==> src/rtl/psc_trigger_receiver_if.sv <==
`default_nettype none
// ============================================================================
// Module      : psc_trigger_receiver_if
// Description : Serial line input and packet-status outputs of the PSC
//               trigger receiver.
// Revision    : 1.0 - initial release
// ============================================================================
interface psc_trigger_receiver_if;
    logic        rx_in;
    logic        trigger_pulse;
    logic        pkt_valid;
    logic [7:0]  pkt_type;
    logic [7:0]  pkt_arg;
    logic        crc_error;
    logic        frame_error;
    logic [15:0] error_count;

    // master drives the line and observes status; slave is the receiver
    modport master (
        output rx_in,
        input  trigger_pulse, pkt_valid, pkt_type, pkt_arg,
        input  crc_error, frame_error, error_count
    );

    modport slave (
        input  rx_in,
        output trigger_pulse, pkt_valid, pkt_type, pkt_arg,
        output crc_error, frame_error, error_count
    );
endinterface
`default_nettype wire

==> src/rtl/psc_trigger_receiver.sv <==
`default_nettype none
// ============================================================================
// Module      : psc_trigger_receiver
// Description : PSC trigger link receiver: deframes 10-bit words, assembles
//               fixed-length packets, checks CRC-8 and flags triggers.
// Revision    : 1.0 - initial release
// ============================================================================
module psc_trigger_receiver #(
    parameter int         CLKS_PER_BIT = 5,
    parameter int         PKT_LEN      = 4,
    parameter int         IDLE_GAP     = 100,
    parameter logic [7:0] SYNC_BYTE    = 8'h55,
    parameter logic [7:0] TRIG_TYPE    = 8'h01
) (
    input wire                    clk,
    input wire                    reset,
    psc_trigger_receiver_if.slave bus
);

    localparam int c_CNT_W = $clog2(CLKS_PER_BIT);
    localparam int c_GAP_W = $clog2(IDLE_GAP + 1);
    localparam int c_IDX_W = 4;

    localparam logic [c_CNT_W-1:0] c_HALF_M1 = c_CNT_W'(CLKS_PER_BIT / 2 - 1);
    localparam logic [c_CNT_W-1:0] c_FULL_M1 = c_CNT_W'(CLKS_PER_BIT - 1);
    localparam logic [c_GAP_W-1:0] c_GAP_MAX = c_GAP_W'(IDLE_GAP);
    localparam logic [c_GAP_W-1:0] c_GAP_PRE = c_GAP_W'(IDLE_GAP - 1);
    localparam logic [c_IDX_W-1:0] c_LAST_IDX = c_IDX_W'(PKT_LEN - 1);

    typedef enum logic [1:0] {
        ST_IDLE  = 2'd0,
        ST_START = 2'd1,
        ST_DATA  = 2'd2,
        ST_STOP  = 2'd3
    } bit_state_t;

    typedef enum logic [1:0] {
        PK_HUNT = 2'd0,
        PK_RECV = 2'd1,
        PK_WAIT = 2'd2
    } pkt_state_t;

    // MSB-first CRC-8, polynomial 0x07
    function automatic logic [7:0] crc8_step(input logic [7:0] crc_in,
                                             input logic [7:0] data);
        logic [7:0] c;
        c = crc_in ^ data;
        for (int i = 0; i < 8; i++) begin
            c = c[7] ? ((c << 1) ^ 8'h07) : (c << 1);
        end
        return c;
    endfunction

    // ------------------------------------------------------------------
    // Line synchronizer and edge history
    // ------------------------------------------------------------------
    logic r_rx_meta;
    logic r_rx_s;
    logic r_rx_prev;

    always_ff @(posedge clk) begin
        if (reset) begin
            r_rx_meta <= 1'b1;
            r_rx_s    <= 1'b1;
            r_rx_prev <= 1'b1;
        end else begin
            r_rx_meta <= bus.rx_in;
            r_rx_s    <= r_rx_meta;
            r_rx_prev <= r_rx_s;
        end
    end

    // ------------------------------------------------------------------
    // Bit FSM
    // ------------------------------------------------------------------
    bit_state_t         r_bit_state;
    bit_state_t         w_bit_state_nxt;
    logic [c_CNT_W-1:0] r_bit_cnt;
    logic [c_CNT_W-1:0] w_bit_cnt_nxt;
    logic [2:0]         r_bit_idx;
    logic [2:0]         w_bit_idx_nxt;
    logic [7:0]         r_shift;
    logic [7:0]         w_shift_nxt;
    logic               w_byte_ok;
    logic               w_byte_bad;

    always_ff @(posedge clk) begin
        if (reset) begin
            r_bit_state <= ST_IDLE;
            r_bit_cnt   <= '0;
            r_bit_idx   <= '0;
            r_shift     <= '0;
        end else begin
            r_bit_state <= w_bit_state_nxt;
            r_bit_cnt   <= w_bit_cnt_nxt;
            r_bit_idx   <= w_bit_idx_nxt;
            r_shift     <= w_shift_nxt;
        end
    end

    always_comb begin
        w_bit_state_nxt = r_bit_state;
        w_bit_cnt_nxt   = r_bit_cnt + 1'b1;
        w_bit_idx_nxt   = r_bit_idx;
        w_shift_nxt     = r_shift;
        w_byte_ok       = 1'b0;
        w_byte_bad      = 1'b0;
        case (r_bit_state)
            ST_IDLE: begin
                w_bit_cnt_nxt = '0;
                if (r_rx_prev && !r_rx_s) begin
                    w_bit_state_nxt = ST_START;
                end
            end
            ST_START: begin
                // a line that is high again at mid-start-bit was only a glitch
                if (r_bit_cnt == c_HALF_M1) begin
                    w_bit_cnt_nxt   = '0;
                    w_bit_idx_nxt   = '0;
                    w_bit_state_nxt = r_rx_s ? ST_IDLE : ST_DATA;
                end
            end
            ST_DATA: begin
                if (r_bit_cnt == c_FULL_M1) begin
                    w_bit_cnt_nxt = '0;
                    w_shift_nxt   = {r_rx_s, r_shift[7:1]};
                    w_bit_idx_nxt = r_bit_idx + 3'd1;
                    if (r_bit_idx == 3'd7) begin
                        w_bit_state_nxt = ST_STOP;
                    end
                end
            end
            ST_STOP: begin
                if (r_bit_cnt == c_FULL_M1) begin
                    w_bit_cnt_nxt   = '0;
                    w_bit_state_nxt = ST_IDLE;
                    w_byte_ok       = r_rx_s;
                    w_byte_bad      = !r_rx_s;
                end
            end
            default: begin
                w_bit_cnt_nxt   = '0;
                w_bit_state_nxt = ST_IDLE;
            end
        endcase
    end

    // ------------------------------------------------------------------
    // Idle-gap detector; w_gap_hit fires once on the cycle the gap is reached
    // ------------------------------------------------------------------
    logic [c_GAP_W-1:0] r_gap_cnt;
    logic [c_GAP_W-1:0] w_gap_cnt_nxt;
    logic               w_gap_hit;

    always_comb begin
        w_gap_cnt_nxt = '0;
        w_gap_hit     = 1'b0;
        if (r_bit_state == ST_IDLE && r_rx_s) begin
            w_gap_cnt_nxt = r_gap_cnt;
            if (r_gap_cnt != c_GAP_MAX) begin
                w_gap_cnt_nxt = r_gap_cnt + 1'b1;
                w_gap_hit     = (r_gap_cnt == c_GAP_PRE);
            end
        end
    end

    always_ff @(posedge clk) begin
        if (reset) begin
            r_gap_cnt <= '0;
        end else begin
            r_gap_cnt <= w_gap_cnt_nxt;
        end
    end

    // ------------------------------------------------------------------
    // Packet FSM
    // ------------------------------------------------------------------
    pkt_state_t         r_pkt_state;
    pkt_state_t         w_pkt_state_nxt;
    logic [c_IDX_W-1:0] r_byte_idx;
    logic [c_IDX_W-1:0] w_byte_idx_nxt;
    logic [7:0]         r_crc;
    logic [7:0]         w_crc_nxt;
    logic [7:0]         r_type_buf;
    logic [7:0]         w_type_buf_nxt;
    logic [7:0]         r_arg_buf;
    logic [7:0]         w_arg_buf_nxt;
    logic               w_valid;
    logic               w_trig;
    logic               w_crc_err;
    logic               w_frame_err;

    always_ff @(posedge clk) begin
        if (reset) begin
            r_pkt_state <= PK_HUNT;
            r_byte_idx  <= '0;
            r_crc       <= '0;
            r_type_buf  <= '0;
            r_arg_buf   <= '0;
        end else begin
            r_pkt_state <= w_pkt_state_nxt;
            r_byte_idx  <= w_byte_idx_nxt;
            r_crc       <= w_crc_nxt;
            r_type_buf  <= w_type_buf_nxt;
            r_arg_buf   <= w_arg_buf_nxt;
        end
    end

    always_comb begin
        w_pkt_state_nxt = r_pkt_state;
        w_byte_idx_nxt  = r_byte_idx;
        w_crc_nxt       = r_crc;
        w_type_buf_nxt  = r_type_buf;
        w_arg_buf_nxt   = r_arg_buf;
        w_valid         = 1'b0;
        w_trig          = 1'b0;
        w_crc_err       = 1'b0;
        w_frame_err     = 1'b0;
        case (r_pkt_state)
            PK_RECV: begin
                if (w_byte_bad) begin
                    w_frame_err     = 1'b1;
                    w_pkt_state_nxt = PK_HUNT;
                end else if (w_byte_ok) begin
                    if (r_byte_idx == '0 && r_shift != SYNC_BYTE) begin
                        w_frame_err     = 1'b1;
                        w_pkt_state_nxt = PK_HUNT;
                    end else if (r_byte_idx == c_LAST_IDX) begin
                        // the CRC register already covers bytes 0..PKT_LEN-2
                        if (r_shift == r_crc) begin
                            w_valid = 1'b1;
                            w_trig  = (r_type_buf == TRIG_TYPE);
                        end else begin
                            w_crc_err = 1'b1;
                        end
                        w_pkt_state_nxt = PK_WAIT;
                    end else begin
                        w_crc_nxt      = crc8_step(r_crc, r_shift);
                        w_byte_idx_nxt = r_byte_idx + 4'd1;
                        if (r_byte_idx == 4'd1) begin
                            w_type_buf_nxt = r_shift;
                        end
                        if (r_byte_idx == 4'd2) begin
                            w_arg_buf_nxt = r_shift;
                        end
                    end
                end else if (w_gap_hit && r_byte_idx != '0) begin
                    w_frame_err = 1'b1;
                end
            end
            PK_WAIT: begin
                if (w_byte_ok || w_byte_bad) begin
                    w_frame_err     = 1'b1;
                    w_pkt_state_nxt = PK_HUNT;
                end
            end
            default: begin
            end
        endcase
        // a completed idle gap always rearms packet assembly
        if (w_gap_hit) begin
            w_pkt_state_nxt = PK_RECV;
            w_byte_idx_nxt  = '0;
            w_crc_nxt       = '0;
        end
    end

    // ------------------------------------------------------------------
    // Registered outputs
    // ------------------------------------------------------------------
    always_ff @(posedge clk) begin
        if (reset) begin
            bus.trigger_pulse <= 1'b0;
            bus.pkt_valid     <= 1'b0;
            bus.crc_error     <= 1'b0;
            bus.frame_error   <= 1'b0;
            bus.pkt_type      <= 8'h00;
            bus.pkt_arg       <= 8'h00;
            bus.error_count   <= 16'h0000;
        end else begin
            bus.trigger_pulse <= w_trig;
            bus.pkt_valid     <= w_valid;
            bus.crc_error     <= w_crc_err;
            bus.frame_error   <= w_frame_err;
            if (w_valid) begin
                bus.pkt_type <= r_type_buf;
                bus.pkt_arg  <= r_arg_buf;
            end
            if ((w_crc_err || w_frame_err) && bus.error_count != 16'hFFFF) begin
                bus.error_count <= bus.error_count + 16'd1;
            end
        end
    end

endmodule
`default_nettype wire

==> src/flat_wrapper.sv <==
// flat-port wrapper written by rule: the top's interface ports become plain ports
module psc_trigger_receiver_flat 
#(
    parameter int         CLKS_PER_BIT = 5,
    parameter int         PKT_LEN      = 4,
    parameter int         IDLE_GAP     = 100,
    parameter logic [7:0] SYNC_BYTE    = 8'h55,
    parameter logic [7:0] TRIG_TYPE    = 8'h01
)
  (clk, reset, bus_rx_in, bus_trigger_pulse, bus_pkt_valid, bus_pkt_type, bus_pkt_arg, bus_crc_error, bus_frame_error, bus_error_count);
  psc_trigger_receiver_if bus_i ();
  input wire clk;
  input wire reset;
  input wire logic [$bits(bus_i.rx_in)-1:0] bus_rx_in;
  output wire logic [$bits(bus_i.trigger_pulse)-1:0] bus_trigger_pulse;
  output wire logic [$bits(bus_i.pkt_valid)-1:0] bus_pkt_valid;
  output wire logic [$bits(bus_i.pkt_type)-1:0] bus_pkt_type;
  output wire logic [$bits(bus_i.pkt_arg)-1:0] bus_pkt_arg;
  output wire logic [$bits(bus_i.crc_error)-1:0] bus_crc_error;
  output wire logic [$bits(bus_i.frame_error)-1:0] bus_frame_error;
  output wire logic [$bits(bus_i.error_count)-1:0] bus_error_count;
  assign bus_i.rx_in = bus_rx_in;
  assign bus_trigger_pulse = bus_i.trigger_pulse;
  assign bus_pkt_valid = bus_i.pkt_valid;
  assign bus_pkt_type = bus_i.pkt_type;
  assign bus_pkt_arg = bus_i.pkt_arg;
  assign bus_crc_error = bus_i.crc_error;
  assign bus_frame_error = bus_i.frame_error;
  assign bus_error_count = bus_i.error_count;
  psc_trigger_receiver #(.CLKS_PER_BIT(CLKS_PER_BIT), .PKT_LEN(PKT_LEN), .IDLE_GAP(IDLE_GAP), .SYNC_BYTE(SYNC_BYTE), .TRIG_TYPE(TRIG_TYPE)) u_core (.clk(clk), .reset(reset), .bus(bus_i));
endmodule
==> config.mk <==
export PLATFORM = asap7
export DESIGN_NAME = psc_trigger_receiver_flat
export DESIGN_NICKNAME = d
export VERILOG_FILES = /design/src/rtl/psc_trigger_receiver_if.sv /design/src/rtl/psc_trigger_receiver.sv /design/src/flat_wrapper.sv
export SDC_FILE = /design/constraint.sdc
export NUM_CORES = 1
export LEC_CHECK = 0
export ABC_CLOCK_PERIOD_IN_PS = 313
export BUFFER_PORTS_ARGS = -buffer_cell BUFx2_ASAP7_75t_R
export CAP_MARGIN = 10
export CORE_MARGIN = 1
export CORE_UTILIZATION = 25
export CORNER = BC
export CTS_CLUSTER_SIZE = 8
export DETAILED_ROUTE_END_ITERATION = 10
export GPL_TIMING_DRIVEN = 0
export PLACE_DENSITY_LB_ADDON = 0.08
export SYNTH_ARGS = -nofsm -noshare
export SYNTH_HDL_FRONTEND = slang
export SYNTH_SLANG_ARGS = --single-unit
==> constraint.sdc <==
# times in ps, capacitances in fF
create_clock -name clk -period 313 [get_ports clk]
set_input_delay 62.6 -clock clk [delete_from_list [all_inputs] [get_ports clk]]
set_output_delay 62.6 -clock clk [all_outputs]
set_load 1 [all_outputs]
; ---- After elaboration in Yosys (flattened, before gate mapping)
; Index checks and enable logic that the tools add are counted.
[op_classes]
add_sub_neg = 5
n_eq_ne = 28
mux = 52
n_bitwise = 16
reduce_logical = 26
[op_table]
columns = cell, n
row1 = $mux 3, 12
row2 = $mux 1, 24
row3 = $not 3->3, 8
row4 = $mux 2, 11
row5 = $add 16x1->16 const B, 1
row6 = $ne 16x16->1 const B, 1
row7 = $ne 2x1->1 const B, 6
row8 = $reduce_and 6->1, 2
row9 = $reduce_and 5->1, 2
row10 = $pmux 3 s3, 1
row11 = $eq 4x2->1 const B, 2
row12 = $eq 8x1->1 const B, 1
row13 = $eq 8x8->1, 1
row14 = $ne 4x1->1 const B, 2
row15 = $ne 8x7->1 const B, 1
row16 = $pmux 2 s4, 1
row17 = $reduce_and 4->1, 2
row18 = $xor 8x8->8, 1
row19 = $add 7x1->7 const B, 1
row20 = $eq 7x7->1 const B, 1
row21 = $ne 7x7->1 const B, 1
row22 = $not 1->1, 7
row23 = $reduce_or 7->1, 1
row24 = $add 3x1->3 const B, 2
row25 = 22 further kinds, 35
[totals]
ff_bits = 92
inputBits = 3
output_inout_bits = 36
wordCells = 148

; ---- Longest topological paths before layout
; Gate-level depths: netlist of the first run.
[logic_depth]
ltp_word = 17
mapped_depth = 10
mapped_depth_nobuf = 7

; ---- Least setup slack after synthesis of the first run
; OpenSTA, ideal clock, no wires.
[synth_path]
path_kind = reg2reg
start = register u_core.r_bit_cnt[0]
end = register u_core.r_type_buf[6]
setup_time_ps = 15.2
arrival_ps = 262.9
required_time_ps = 297.8
slack_ps = 34.9
path_stages_with_launch = 11
path_buffers = 3
synth_period_minus_slack_ps = 278.1
cell_sequence = DFFHQNx1 INVx4 OR5x2 OR2x2 OR4x1 BUFx6f OR4x1 BUFx6f BUFx12f NAND2x1 OA211x2
[synth_via]
elab_chain_cells = 5
elab_cells_between_ends = 7
classes_between = eq/ne: 1 / mux: 4 / bitwise: 1 / reduce/logical: 1
[synth_rtl]
columns = item, line_no
row1 = "start, declared", psc_trigger_receiver.sv:78  ; logic [c_CNT_W-1:0] r_bit_cnt;
row2 = "start signal, assigned", psc_trigger_receiver.sv:95  ; r_bit_cnt <= w_bit_cnt_nxt;
row3 = $eq 3x3->1 *, psc_trigger_receiver.sv:134  ; if (r_bit_cnt == c_FULL_M1) begin
row4 = $mux 1, psc_trigger_receiver.sv:134
row5 = $mux 1, psc_trigger_receiver.sv:108  ; case (r_bit_state)
row6 = $not 1->1 (no line), -
row7 = $reduce_and 6->1 (no line) *, -
row8 = "end signal, assigned", psc_trigger_receiver.sv:204  ; r_type_buf <= w_type_buf_nxt;
row9 = "end, declared", psc_trigger_receiver.sv:184  ; logic [7:0] r_type_buf;
; Mark *: on every way between the ends. The rest lies on a longest branch, timed or not.
; A chain may end at the register's enable or synchronous reset.

; ---- Final worst setup path of the first run
[layout_path]
start = register u_core.r_bit_cnt[0]
end = register u_core.r_type_buf[5]
; The elaborated chain is that of the path after synthesis.

==> results.yml, run 1 <==
die:
  start_util: 0.2530
  core.rowCount: 58
  die_h_um: 17.78
  core_area_um2: 246.1
  fp.dieArea_um2: 316.1
  io-pin-count: 39
  die_span_in_x_um: 17.78
synthesis:
  synth_nets: 468
  area_share_of_the_largest_cell_type_after_synthesis: 0.4309
  yosys-top-cells-area: "DFFHQNx1 43%, OA211x2 11%, NAND2x1 8.1%"
  synth_compound_area_frac: 0.1756
  avg_inst_size_synth_um2: 0.1339
  yosysWarningCount: 1
  synth_comb_area_leader: "simple AND/OR/NAND/NOR gates"
  synth_sequential_area_ratio: 0.4309
  post_synth_fa_ha_maj_area_fraction: 0
  synth_cell_type_count: 28
  netlist_instances: 465
  ys_ff_latch: 92
  yosys.area.top_type: "DFFHQNx1"
  async_reset_ff_frac: 0
  synthesis.area_um2: 62.26
  yosys.area_share.simple: 0.2457
  ys_dominant_reg_cell: "DFFHQNx1"
  synthXorXnorAreaFrac: 0.06698
timing:
  setup-tns-final_ps: 0
  drv_slew: 0
  setup_viol_count_final: 0
  worst_slew_pin_slew_ps: 53.22
  rsz0062_at_grt: "false"
  period_minus_slack_ps: 296.8
  timing.final.hold_violations: 0
  clock-skew-final_ps: 4.180
  min_period_over_period: 0.9482
  maxClockFrequency_ghz: 3.369
  slew-limit-headroom: 0.8337
pwr:
  sequential_share_of_power: 0.562
  pwr-share-clk: 0.412
  power-per-cell-area_nw_per_um2: 11160
  pwr-share-comb: 0.026
  power_switching_share: 0.2649
  leakage_nw: 47.57
  netSwitchingPower_w: 0.0002101
  intPower_w: 0.0005831
  ir_drop_v: 0.003047
layout:
  post_synthesis_to_final_layout_area_growth_pct: 14.17
  most-common-layout-cells: "92 x DFFHQNx1, 59 x OA211x2, 58 x INVx1, 58 x NAND2x1, 56 x BUFx2"
  drive_gt1_frac: 0.3668
  final_net_count: 516
  instances_no_fill: 634
  layout.cells.most_common: "DFFHQNx1"
  insertedDiodeCount: 0
global_route:
  grt_util_all_layers: 0.04916
  grt_pass1_vias: 3803
  groute.layer.m4.usage: 0.01349
  globalRoute.busiestLayer: "M2"
  grt_pass1_wl_um: 1988
  grt_use_m3: 0.09106
  grt.overflow.total: 0
  grt_max_degree: 19
  globalRoutem2Util: 0.1235
clock_tree:
  clock_buffers_created_by_tritoncts: 9
  postCtsSetupRepairBufs: 0
  htree_levels: 3
  cts_root_buf: "BUFx4"
  clock_insertion_delay_at_the_later_pin_of_the_skew_report_ps: 52
  cts.clk_slew.worst_paths_ps: 24
  tritoncts: "built"
  cts.sinks: 92
  hold_buffers: 0
  clock_path_buffers: 2
  cts_repair_resize_count: 0
place:
  numPortBuffers: 37
  gpl.final_weighted_congestion: 0.5266
  hpwlAfterDp_um: 935.7
  dpl.cell_count: 618
routing:
  antenna_left: 0
  wirelength_um: 1281
  post_drt_wl_per_cell_um: 2.021
  route.m3.wl_um: 582
  dr.first_iter.drc_count: 95
  drt_first_pass_iters: 4
  detail_route.wirelength.m2_um: 615
  routed_via_density: 6.508
  detail_route.drc_violations: 0
  vias: 4126
  detailroute.wirelength.m4_um: 55
setup_path:
  r2r_cells: 10
  r2r-end: "u_core.r_type_buf[5]"
  timing.setup.critical_path_class: "flop to flop"
  category_of_the_worst_setup_path_capture_point: "flop"
  slowest_delay_ps: 61
  worstPathArrival_ps: 341
  critical_path.cell_chain: "INVx4 -> OR5x2 -> OR2x2 -> OR4x1 -> BUFx6f -> OR4x1 -> BUFx6f -> BUFx12f -> NAND2x1 -> OA211x2"
  worst_ep_required_time_ps: 357
  startpoint_type: "flop"
  r2r-start: "u_core.r_bit_cnt[0]"
  crit_slowest_cell: "DFFHQNx1"
  critical_path_buf_inv_count: 4
  cell_family_with_the_largest_share_of_critical_path_delay: "simple AND/OR/NAND/NOR gates"
  timing.critical_path.fanout_max: 10
  regToRegSetupSlack_ps: 16
min_path:
  min_to: "u_core.r_rx_meta"
  worst_hold_path_type: "input pin to flop"
  worstHoldStart: "bus_rx_in"
  hold_path_depth: 2
outcome:
  run_status: "completed"
run:
  cap_violations: 0
## cells by family (layout without fill, tap and decap cells)
family,after synthesis,after routing
xor gates and xnor gates,26,26
and+or+nand+nor,167,167
AOI/OAI and AO/OA,96,96
DFF,92,92
buffers and inverters,84,137
## power groups by stage
stage	Clock [W]	Sequential, W	Combinational [W]
2_1_floorplan	0	0.000464	0.0000169
3_3_place_gp	0	0.000464	0.0000207
3_5_place_dp	0	0.000464	0.0000208
4_1_cts	0.000332	0.000446	0.0000209
5_1_grt	0.000346	0.000446	0.0000218
6_report	0.000327	0.000446	0.0000204
## worst max-delay path by stage
stage	startpoint	cells past startpoint	to	slack, ps
final	u_core.r_bit_cnt[0]	10	u_core.r_type_buf[5]	16
after global placement	u_core.r_bit_cnt[0]	10	u_core.r_type_buf[5]	13
after detailed placement	u_core.r_bit_cnt[0]	10	u_core.r_type_buf[5]	15
after global routing	u_core.r_bit_cnt[0]	10	u_core.r_type_buf[6]	6
after floorplan	u_core.r_bit_cnt[0]	10	u_core.r_type_buf[6]	35
after CTS	u_core.r_bit_cnt[0]	10	u_core.r_arg_buf[6]	16
## registers in the layout, indices dropped and copies added, names as in the netlist, 4 cells and up
signal	flops
u_core.bus.error_count	16
u_core.bus.pkt_arg	8
u_core.bus.pkt_type	8
u_core.r_arg_buf	8
u_core.r_crc	8
u_core.r_shift	8
u_core.r_type_buf	8
u_core.r_gap_cnt	7
u_core.r_byte_idx	4
## routing by layer
layer  up-vias  share of wire
M2        2254           0.48
M1        1687              -
M4          38          0.043
M7           -              0
M5           0          0.021
M6           0              0
M3         147           0.45
## area by class of cell
| type | count | area [um^2] |
|---|---|---|
| flip-flops and latches | 92 | 26.83 |
| multi-input cells | 289 | 30.40 |
| plain buffers | 24 | 2.347 |
| clock inverters | 6 | 1.385 |
| repair buffers | 37 | 2.697 |
| inverters | 60 | 2.683 |
| clock buffers | 10 | 1.356 |
| well taps | 116 | 3.383 |
| fillers | 1157 | 175.0 |
## per-stage QoR
stage	hold WS, ps	power, W	area [um^2]	utilization	setup slack [ps]
2_1_floorplan	30.38	0.0004804	62.26	-	34.87
3_3_place_gp	30.95	0.0004846	68.34	0.2777	12.73
3_5_place_dp	30.87	0.0004847	68.34	0.2777	15.09
4_1_cts	21.72	0.0007983	71.08	0.2888	16.30
5_1_grt	19.67	0.0008139	71.08	0.2888	6.137
6_report	22.96	0.0007933	71.08	0.2888	16.22
## synthesized netlist by cell type (2+ instances only)
cell type  number
AOI21x1         5
XNOR2x2        18
AND3x1         22
DFFHQNx1       92
NOR2x1         10
OR4x1          15
OA211x2        59
OR5x1           6
NAND2x1        58
OR3x1          25
AND2x2         11
OR2x2           8
BUFx2          19
BUFx12f         2
XOR2x2          8
OA21x2          5
OAI21x1        18
AO21x1          7
INVx1          58
AND4x1          8
BUFx6f          3
AND5x1          2
Power figures use the tool's default switching activity.
==> run 2: changes to the inputs <==
CORE_MARGIN = 2.5   (was 1)
PLACE_DENSITY_LB_ADDON = 0.2   (was 0.08)
==> run 2 against run 1 <==
Net effect:
- combinational power about the same
- via count increased by 0.80%
- non-clock buffer count unchanged
- utilization increased by 0.30 points
- register-to-register slack got worse by 2 ps
- clock skew increased by 0.89 ps
- clock power decreased by 2%
- worst setup slack got worse by 1.9 ps
- first-iteration DRC count increased by 51%
- sequential share of layout area increased by 0.27 points
- critical path depth unchanged
- hold slack improved by 0.51 ps
- critical path type unchanged
- largest cell class unchanged
- largest power group unchanged
- highest routed layer unchanged
==> results.yml, run 2 (synthesis gave the netlist of run 1 again) <==
timing:
  rsz0062_at_grt: "false"
  min_period_over_period: 0.9542
  setup_viol_count_final: 0
  timing.final.hold_violations: 0
  maxClockFrequency_ghz: 3.348
  clock-skew-final_ps: 5.071
  slew-limit-headroom: 0.8334
  worst_slew_pin_slew_ps: 53.30
  setup-tns-final_ps: 0
  drv_slew: 0
  period_minus_slack_ps: 298.6
routing:
  detail_route.drc_violations: 0
  antenna_left: 0
  wirelength_um: 1248
  vias: 4159
  dr.first_iter.drc_count: 143
  routed_via_density: 6.581
  post_drt_wl_per_cell_um: 1.975
  drt_first_pass_iters: 4
layout:
  final_net_count: 516
  max_flop_register: "u_core.bus.error_count"
  drive_gt1_frac: 0.3668
  layout.cells.most_common: "DFFHQNx1"
  most-common-layout-cells: "92 x DFFHQNx1, 59 x OA211x2, 58 x INVx1, 58 x NAND2x1, 56 x BUFx2"
  filler_cell_count: 1099
  insertedDiodeCount: 0
  multiInputGateArea_um2: 30.40
  largest_register_ffs: 16
  seq_area_um2: 26.83
  final_instance_area_um2: 70.57
  post_synthesis_to_final_layout_area_growth_pct: 13.35
clock_tree:
  clock_path_buffers: 2
  clock_buffers_created_by_tritoncts: 9
  cts.clk_slew.worst_paths_ps: 23
  cts.sinks: 92
  cts_repair_resize_count: 0
  clock_insertion_delay_at_the_later_pin_of_the_skew_report_ps: 52
  tritoncts: "built"
  htree_levels: 3
  hold_buffers: 0
  postCtsSetupRepairBufs: 0
  cts_root_buf: "BUFx4"
setup_path:
  regToRegSetupSlack_ps: 14
  category_of_the_worst_setup_path_capture_point: "flop"
  crit_slowest_cell: "DFFHQNx1"
  startpoint_type: "flop"
  worstPathArrival_ps: 342
  slowest_delay_ps: 60
  timing.critical_path.fanout_max: 10
  timing.setup.critical_path_class: "flop to flop"
  r2r-start: "u_core.r_bit_cnt[0]"
  r2r_cells: 10
  critical_path.cell_chain: "INVx4 -> OR5x2 -> OR2x2 -> OR4x1 -> BUFx6f -> OR4x1 -> BUFx6f -> BUFx12f -> NAND2x1 -> OA211x2"
  r2r-end: "u_core.r_type_buf[6]"
  worst_ep_required_time_ps: 357
die:
  die_span_in_x_um: 20.78
  fp.dieArea_um2: 431.8
  core_area_um2: 241.8
  core.rowCount: 57
  die_h_um: 20.78
  io-pin-count: 39
  start_util: 0.2574
pwr:
  leakage_nw: 47.56
  totalPowerFinal_w: 0.0007849
  ir_drop_v: 0.002869
  power-per-cell-area_nw_per_um2: 11120
global_route:
  grt.overflow.total: 0
  grt_pass1_vias: 3820
  grt_max_degree: 19
  globalRoute.busiestLayer: "M2"
  grt_util_all_layers: 0.03525
  globalRoutem2Util: 0.08264
  groute.layer.m4.usage: 0.01254
  grt_use_m3: 0.06701
  grt_pass1_wl_um: 1959
place:
  numPortBuffers: 37
  dpl-instance-area_um2: 68.28
  gpl.final_weighted_congestion: 0.5232
  hpwlAfterDp_um: 935.7
outcome:
  run_status: "completed"
min_path:
  min_to: "u_core.r_rx_meta"
  worstHoldStart: "bus_rx_in"
  worst_hold_path_type: "input pin to flop"
  hold_path_depth: 2
run:
  cap_violations: 0
[run 2: changes by cell type in the layout (fill, tap and decap cells not counted)]
cell / previous run / this run
CKINVDCx5p33: 0 / 1
CKINVDCx6p67: 3 / 0
INVx5: 1 / 2
INVx6: 2 / 1
INVx8: 0 / 2
[run 2: layout make-up]
| class | instances | share of cell area |
|---|---|---|
| plain buffers | 24 | 0.03326 |
| repair buffers | 37 | 0.03822 |
| clock inverters | 6 | 0.01322 |
| clock buffers | 10 | 0.01921 |
| well taps | 114 | 0.04711 |
| multi-input cells | 289 | 0.4308 |
| inverters | 60 | 0.03802 |
| flip-flops and latches | 92 | 0.3802 |
[run 2: how the worst max path moves through the flow]
stage	startpoint	to	slack, ps	cells after the start
global route	u_core.r_bit_cnt[0]	u_core.r_type_buf[6]	7	10
floorplan	u_core.r_bit_cnt[0]	u_core.r_type_buf[6]	35	10
detailed placement	u_core.r_bit_cnt[0]	u_core.r_type_buf[5]	15	10
CTS	u_core.r_bit_cnt[0]	u_core.r_type_buf[5]	17	10
global placement	u_core.r_bit_cnt[0]	u_core.r_type_buf[5]	16	10
finish	u_core.r_bit_cnt[0]	u_core.r_type_buf[6]	14	10
[run 2: through the flow]
stage               utilization  hold slack [ps]  std cells  setup slack (ps)
detailed placement       0.2823            30.84        616             15.25
global route             0.2918            19.27        632             6.602
finish                   0.2918            23.47        632             14.35
floorplan                     -            30.38        465             34.87
CTS                      0.2918            20.86        632             17.21
global placement         0.2823            31.06        616             15.76
[run 2: where the power goes]
group / switching, W / leakage, nW / internal, W / total (W)
registers: 0.00000337 / 15.1 / 0.000442 / 0.000446
clock network: 0.000188 / 1.76 / 0.000132 / 0.000319
logic: 0.0000122 / 30.7 / 0.00000786 / 0.0000201
total: 0.000203 / 47.6 / 0.000582 / 0.000785
[run 2: critical path: cells and delay by family, from the launching register on]
family / cells / cell delay (ps)
AND/OR/NAND/NOR: 5 / 140
buffers and inverters: 4 / 64
flip-flops: 1 / 60
AO/OA/AOI/OAI: 1 / 20
[run 2: layer usage]
metal | share of wire | vias to the layer above | routed length [um]
M1 | - | 1687 | -
M2 | 0.46 | 2283 | 577
M3 | 0.47 | 158 | 581
M4 | 0.048 | 31 | 60
M5 | 0.023 | 0 | 29
M6 | 0 | 0 | 0
M7 | 0 | - | 0
==> run 3: changes to the inputs <==
CTS_BUF_LIST = BUFx16f_ASAP7_75t_R   (was not set)
==> run 3 against run 2 <==
Net effect:
- first-iteration DRC count rose by 14%
- clock-buffer cell count is the same
- sequential share of layout area shrank 0.97 points
- clock power rose by 65%
- register-to-register slack better by 2 ps
- maximum frequency increased by 0.62%
- hold slack gained 7.6 ps
- clock skew decreased by 1.0 ps
- final area is 2.6% higher
- sequential power up 1%
- via count about the same
- largest cell class unchanged
- largest power group is now the clock network
- highest routed layer unchanged
==> results.yml, run 3 (synthesis gave the netlist of run 1 again) <==
clock_tree:
  tritoncts: "built"
  postCtsSetupRepairBufs: 0
  clock_insertion_delay_at_the_later_pin_of_the_skew_report_ps: 40
  cts.sinks: 92
  htree_levels: 3
  cts_repair_resize_count: 0
  cts_root_buf: "BUFx16f"
  cts.clk_slew.worst_paths_ps: 10
  clock_buffers_created_by_tritoncts: 9
  hold_buffers: 0
  clock_path_buffers: 2
min_path:
  min_to: "u_core.r_rx_s"
  worst_hold_path_type: "flop to flop"
  worstHoldStart: "u_core.r_rx_meta"
  hold_path_depth: 1
die:
  core_area_um2: 241.8
  core.rowCount: 57
  die_span_in_x_um: 20.78
  fp.dieArea_um2: 431.8
  io-pin-count: 39
  start_util: 0.2574
  die_h_um: 20.78
global_route:
  grt_util_all_layers: 0.03539
  grt_pass1_wl_um: 1964
  grt_pass1_vias: 3833
  grt_max_degree: 19
  grt.overflow.total: 0
setup_path:
  crit_cells: 10
  worst_ep_required_time_ps: 343
  r2r-end: "u_core.r_arg_buf[6]"
  critical_path_buf_inv_count: 4
  category_of_the_worst_setup_path_capture_point: "flop"
  timing.critical_path.fanout_max: 10
  r2r-start: "u_core.r_bit_cnt[0]"
  timing.setup.critical_path_class: "flop to flop"
  critical_path.cell_chain: "INVx4 -> OR5x2 -> OR2x2 -> OR4x1 -> BUFx6f -> OR4x1 -> BUFx6f -> BUFx12f -> NAND2x1 -> OA211x2"
  slowest_delay_ps: 58
  regToRegSetupSlack_ps: 16
  cell_family_with_the_largest_share_of_critical_path_delay: "simple AND/OR/NAND/NOR gates"
  crit_slowest_cell: "DFFHQNx1"
  r2r_cells: 10
  worstPathArrival_ps: 326
  startpoint_type: "flop"
timing:
  timing.final.hold_violations: 0
  slew-limit-headroom: 0.8317
  period_minus_slack_ps: 296.8
  setup_viol_count_final: 0
  maxClockFrequency_ghz: 3.369
  min_period_over_period: 0.9482
  finalHoldWorstSlack_ps: 31.08
  rsz0062_at_grt: "false"
  drv_slew: 0
  clock-skew-final_ps: 4.060
  setup-tns-final_ps: 0
  worst_slew_pin_slew_ps: 53.87
run:
  cap_violations: 0
place:
  gpl.final_weighted_congestion: 0.5232
  dpl-instance-area_um2: 68.28
  hpwlAfterDp_um: 935.7
  numPortBuffers: 37
pwr:
  power-per-cell-area_nw_per_um2: 13770
  sequential_share_of_power: 0.452
  leakage_nw: 49.68
  totalPowerFinal_w: 0.0009970
  power_switching_share: 0.2345
  pwr-share-clk: 0.528
  netSwitchingPower_w: 0.0002338
  ir_drop_v: 0.004551
  intPower_w: 0.0007632
  pwr-share-comb: 0.020
layout:
  finalCoreUtilization: 0.2995
  final_net_count: 516
  final_instance_area_um2: 72.42
  max_flop_register: "u_core.bus.error_count"
  insertedDiodeCount: 0
  largest_register_ffs: 16
  post_synthesis_to_final_layout_area_growth_pct: 16.32
  filler_cell_count: 1098
  layout.cells.most_common: "DFFHQNx1"
  drive_gt1_frac: 0.3668
  most-common-layout-cells: "92 x DFFHQNx1, 59 x OA211x2, 58 x INVx1, 58 x NAND2x1, 56 x BUFx2"
routing:
  routed_via_density: 6.584
  detailroute.wirelength.m4_um: 58
  detail_route.drc_violations: 0
  post_drt_wl_per_cell_um: 1.981
  detail_route.wirelength.m2_um: 579
  wirelength_um: 1252
  route.m3.wl_um: 582
  vias: 4161
  drt_first_pass_iters: 4
  antenna_left: 0
  dr.first_iter.drc_count: 163
outcome:
  run_status: "completed"
run 3: cell count changes in the layout (fill, tap and decap cells not counted):
cell     change
BUFx24       -1
BUFx16f     +10
BUFx4        -9
run 3: final cells by class:
type / instances / area [um^2] / area share
Buffer: 24 / 2.347 / 0.03241
Clock buffer: 10 / 3.208 / 0.04429
Clock inverter: 6 / 0.9331 / 0.01289
Inverter: 60 / 2.683 / 0.03704
Multi-Input combinational cell: 289 / 30.40 / 0.4198
Sequential cell: 92 / 26.83 / 0.3704
Tap cell: 114 / 3.324 / 0.04590
Timing Repair Buffer: 37 / 2.697 / 0.03725
run 3: per-stage QoR:
| stage | cells | setup slack, ps |
|---|---|---|
| final | 632 | 16.20 |
| after CTS | 632 | 18.38 |
| after floorplan | 465 | 34.87 |
| after global placement | 616 | 15.76 |
| after global routing | 632 | 9.007 |
| after detailed placement | 616 | 15.25 |
run 3: worst max-delay path by stage:
stage | start | end | slack [ps]
2_1_floorplan | u_core.r_bit_cnt[0] | u_core.r_type_buf[6] | 35
3_3_place_gp | u_core.r_bit_cnt[0] | u_core.r_type_buf[5] | 16
3_5_place_dp | u_core.r_bit_cnt[0] | u_core.r_type_buf[5] | 15
4_1_cts | u_core.r_bit_cnt[0] | u_core.r_type_buf[5] | 18
5_1_grt | u_core.r_bit_cnt[0] | u_core.r_arg_buf[5] | 9
6_report | u_core.r_bit_cnt[0] | u_core.r_arg_buf[6] | 16
run 3: worst reg2reg max path: stages, from the launching register on:
cell	delay [ps]
DFFHQNx1	58
INVx4	14
OR5x2	49
OR2x2	24
OR4x1	28
BUFx6f	17
OR4x1	33
BUFx6f	20
BUFx12f	16
NAND2x1	9
OA211x2	20
run 3: power groups by stage:
stage / clock network [W] / registers, W / logic, W
after floorplan: 0 / 0.000464 / 0.0000169
after global placement: 0 / 0.000464 / 0.0000203
after detailed placement: 0 / 0.000464 / 0.0000203
after CTS: 0.000531 / 0.000451 / 0.0000203
after global routing: 0.000544 / 0.000450 / 0.0000213
final: 0.000526 / 0.000451 / 0.0000201
run 3: routing by layer:
layer,share of wire,global-route usage
M6,0,0
M5,0.025,0.009550
M7,0,0
M2,0.46,0.08312
M3,0.46,0.06701
M4,0.046,0.01254
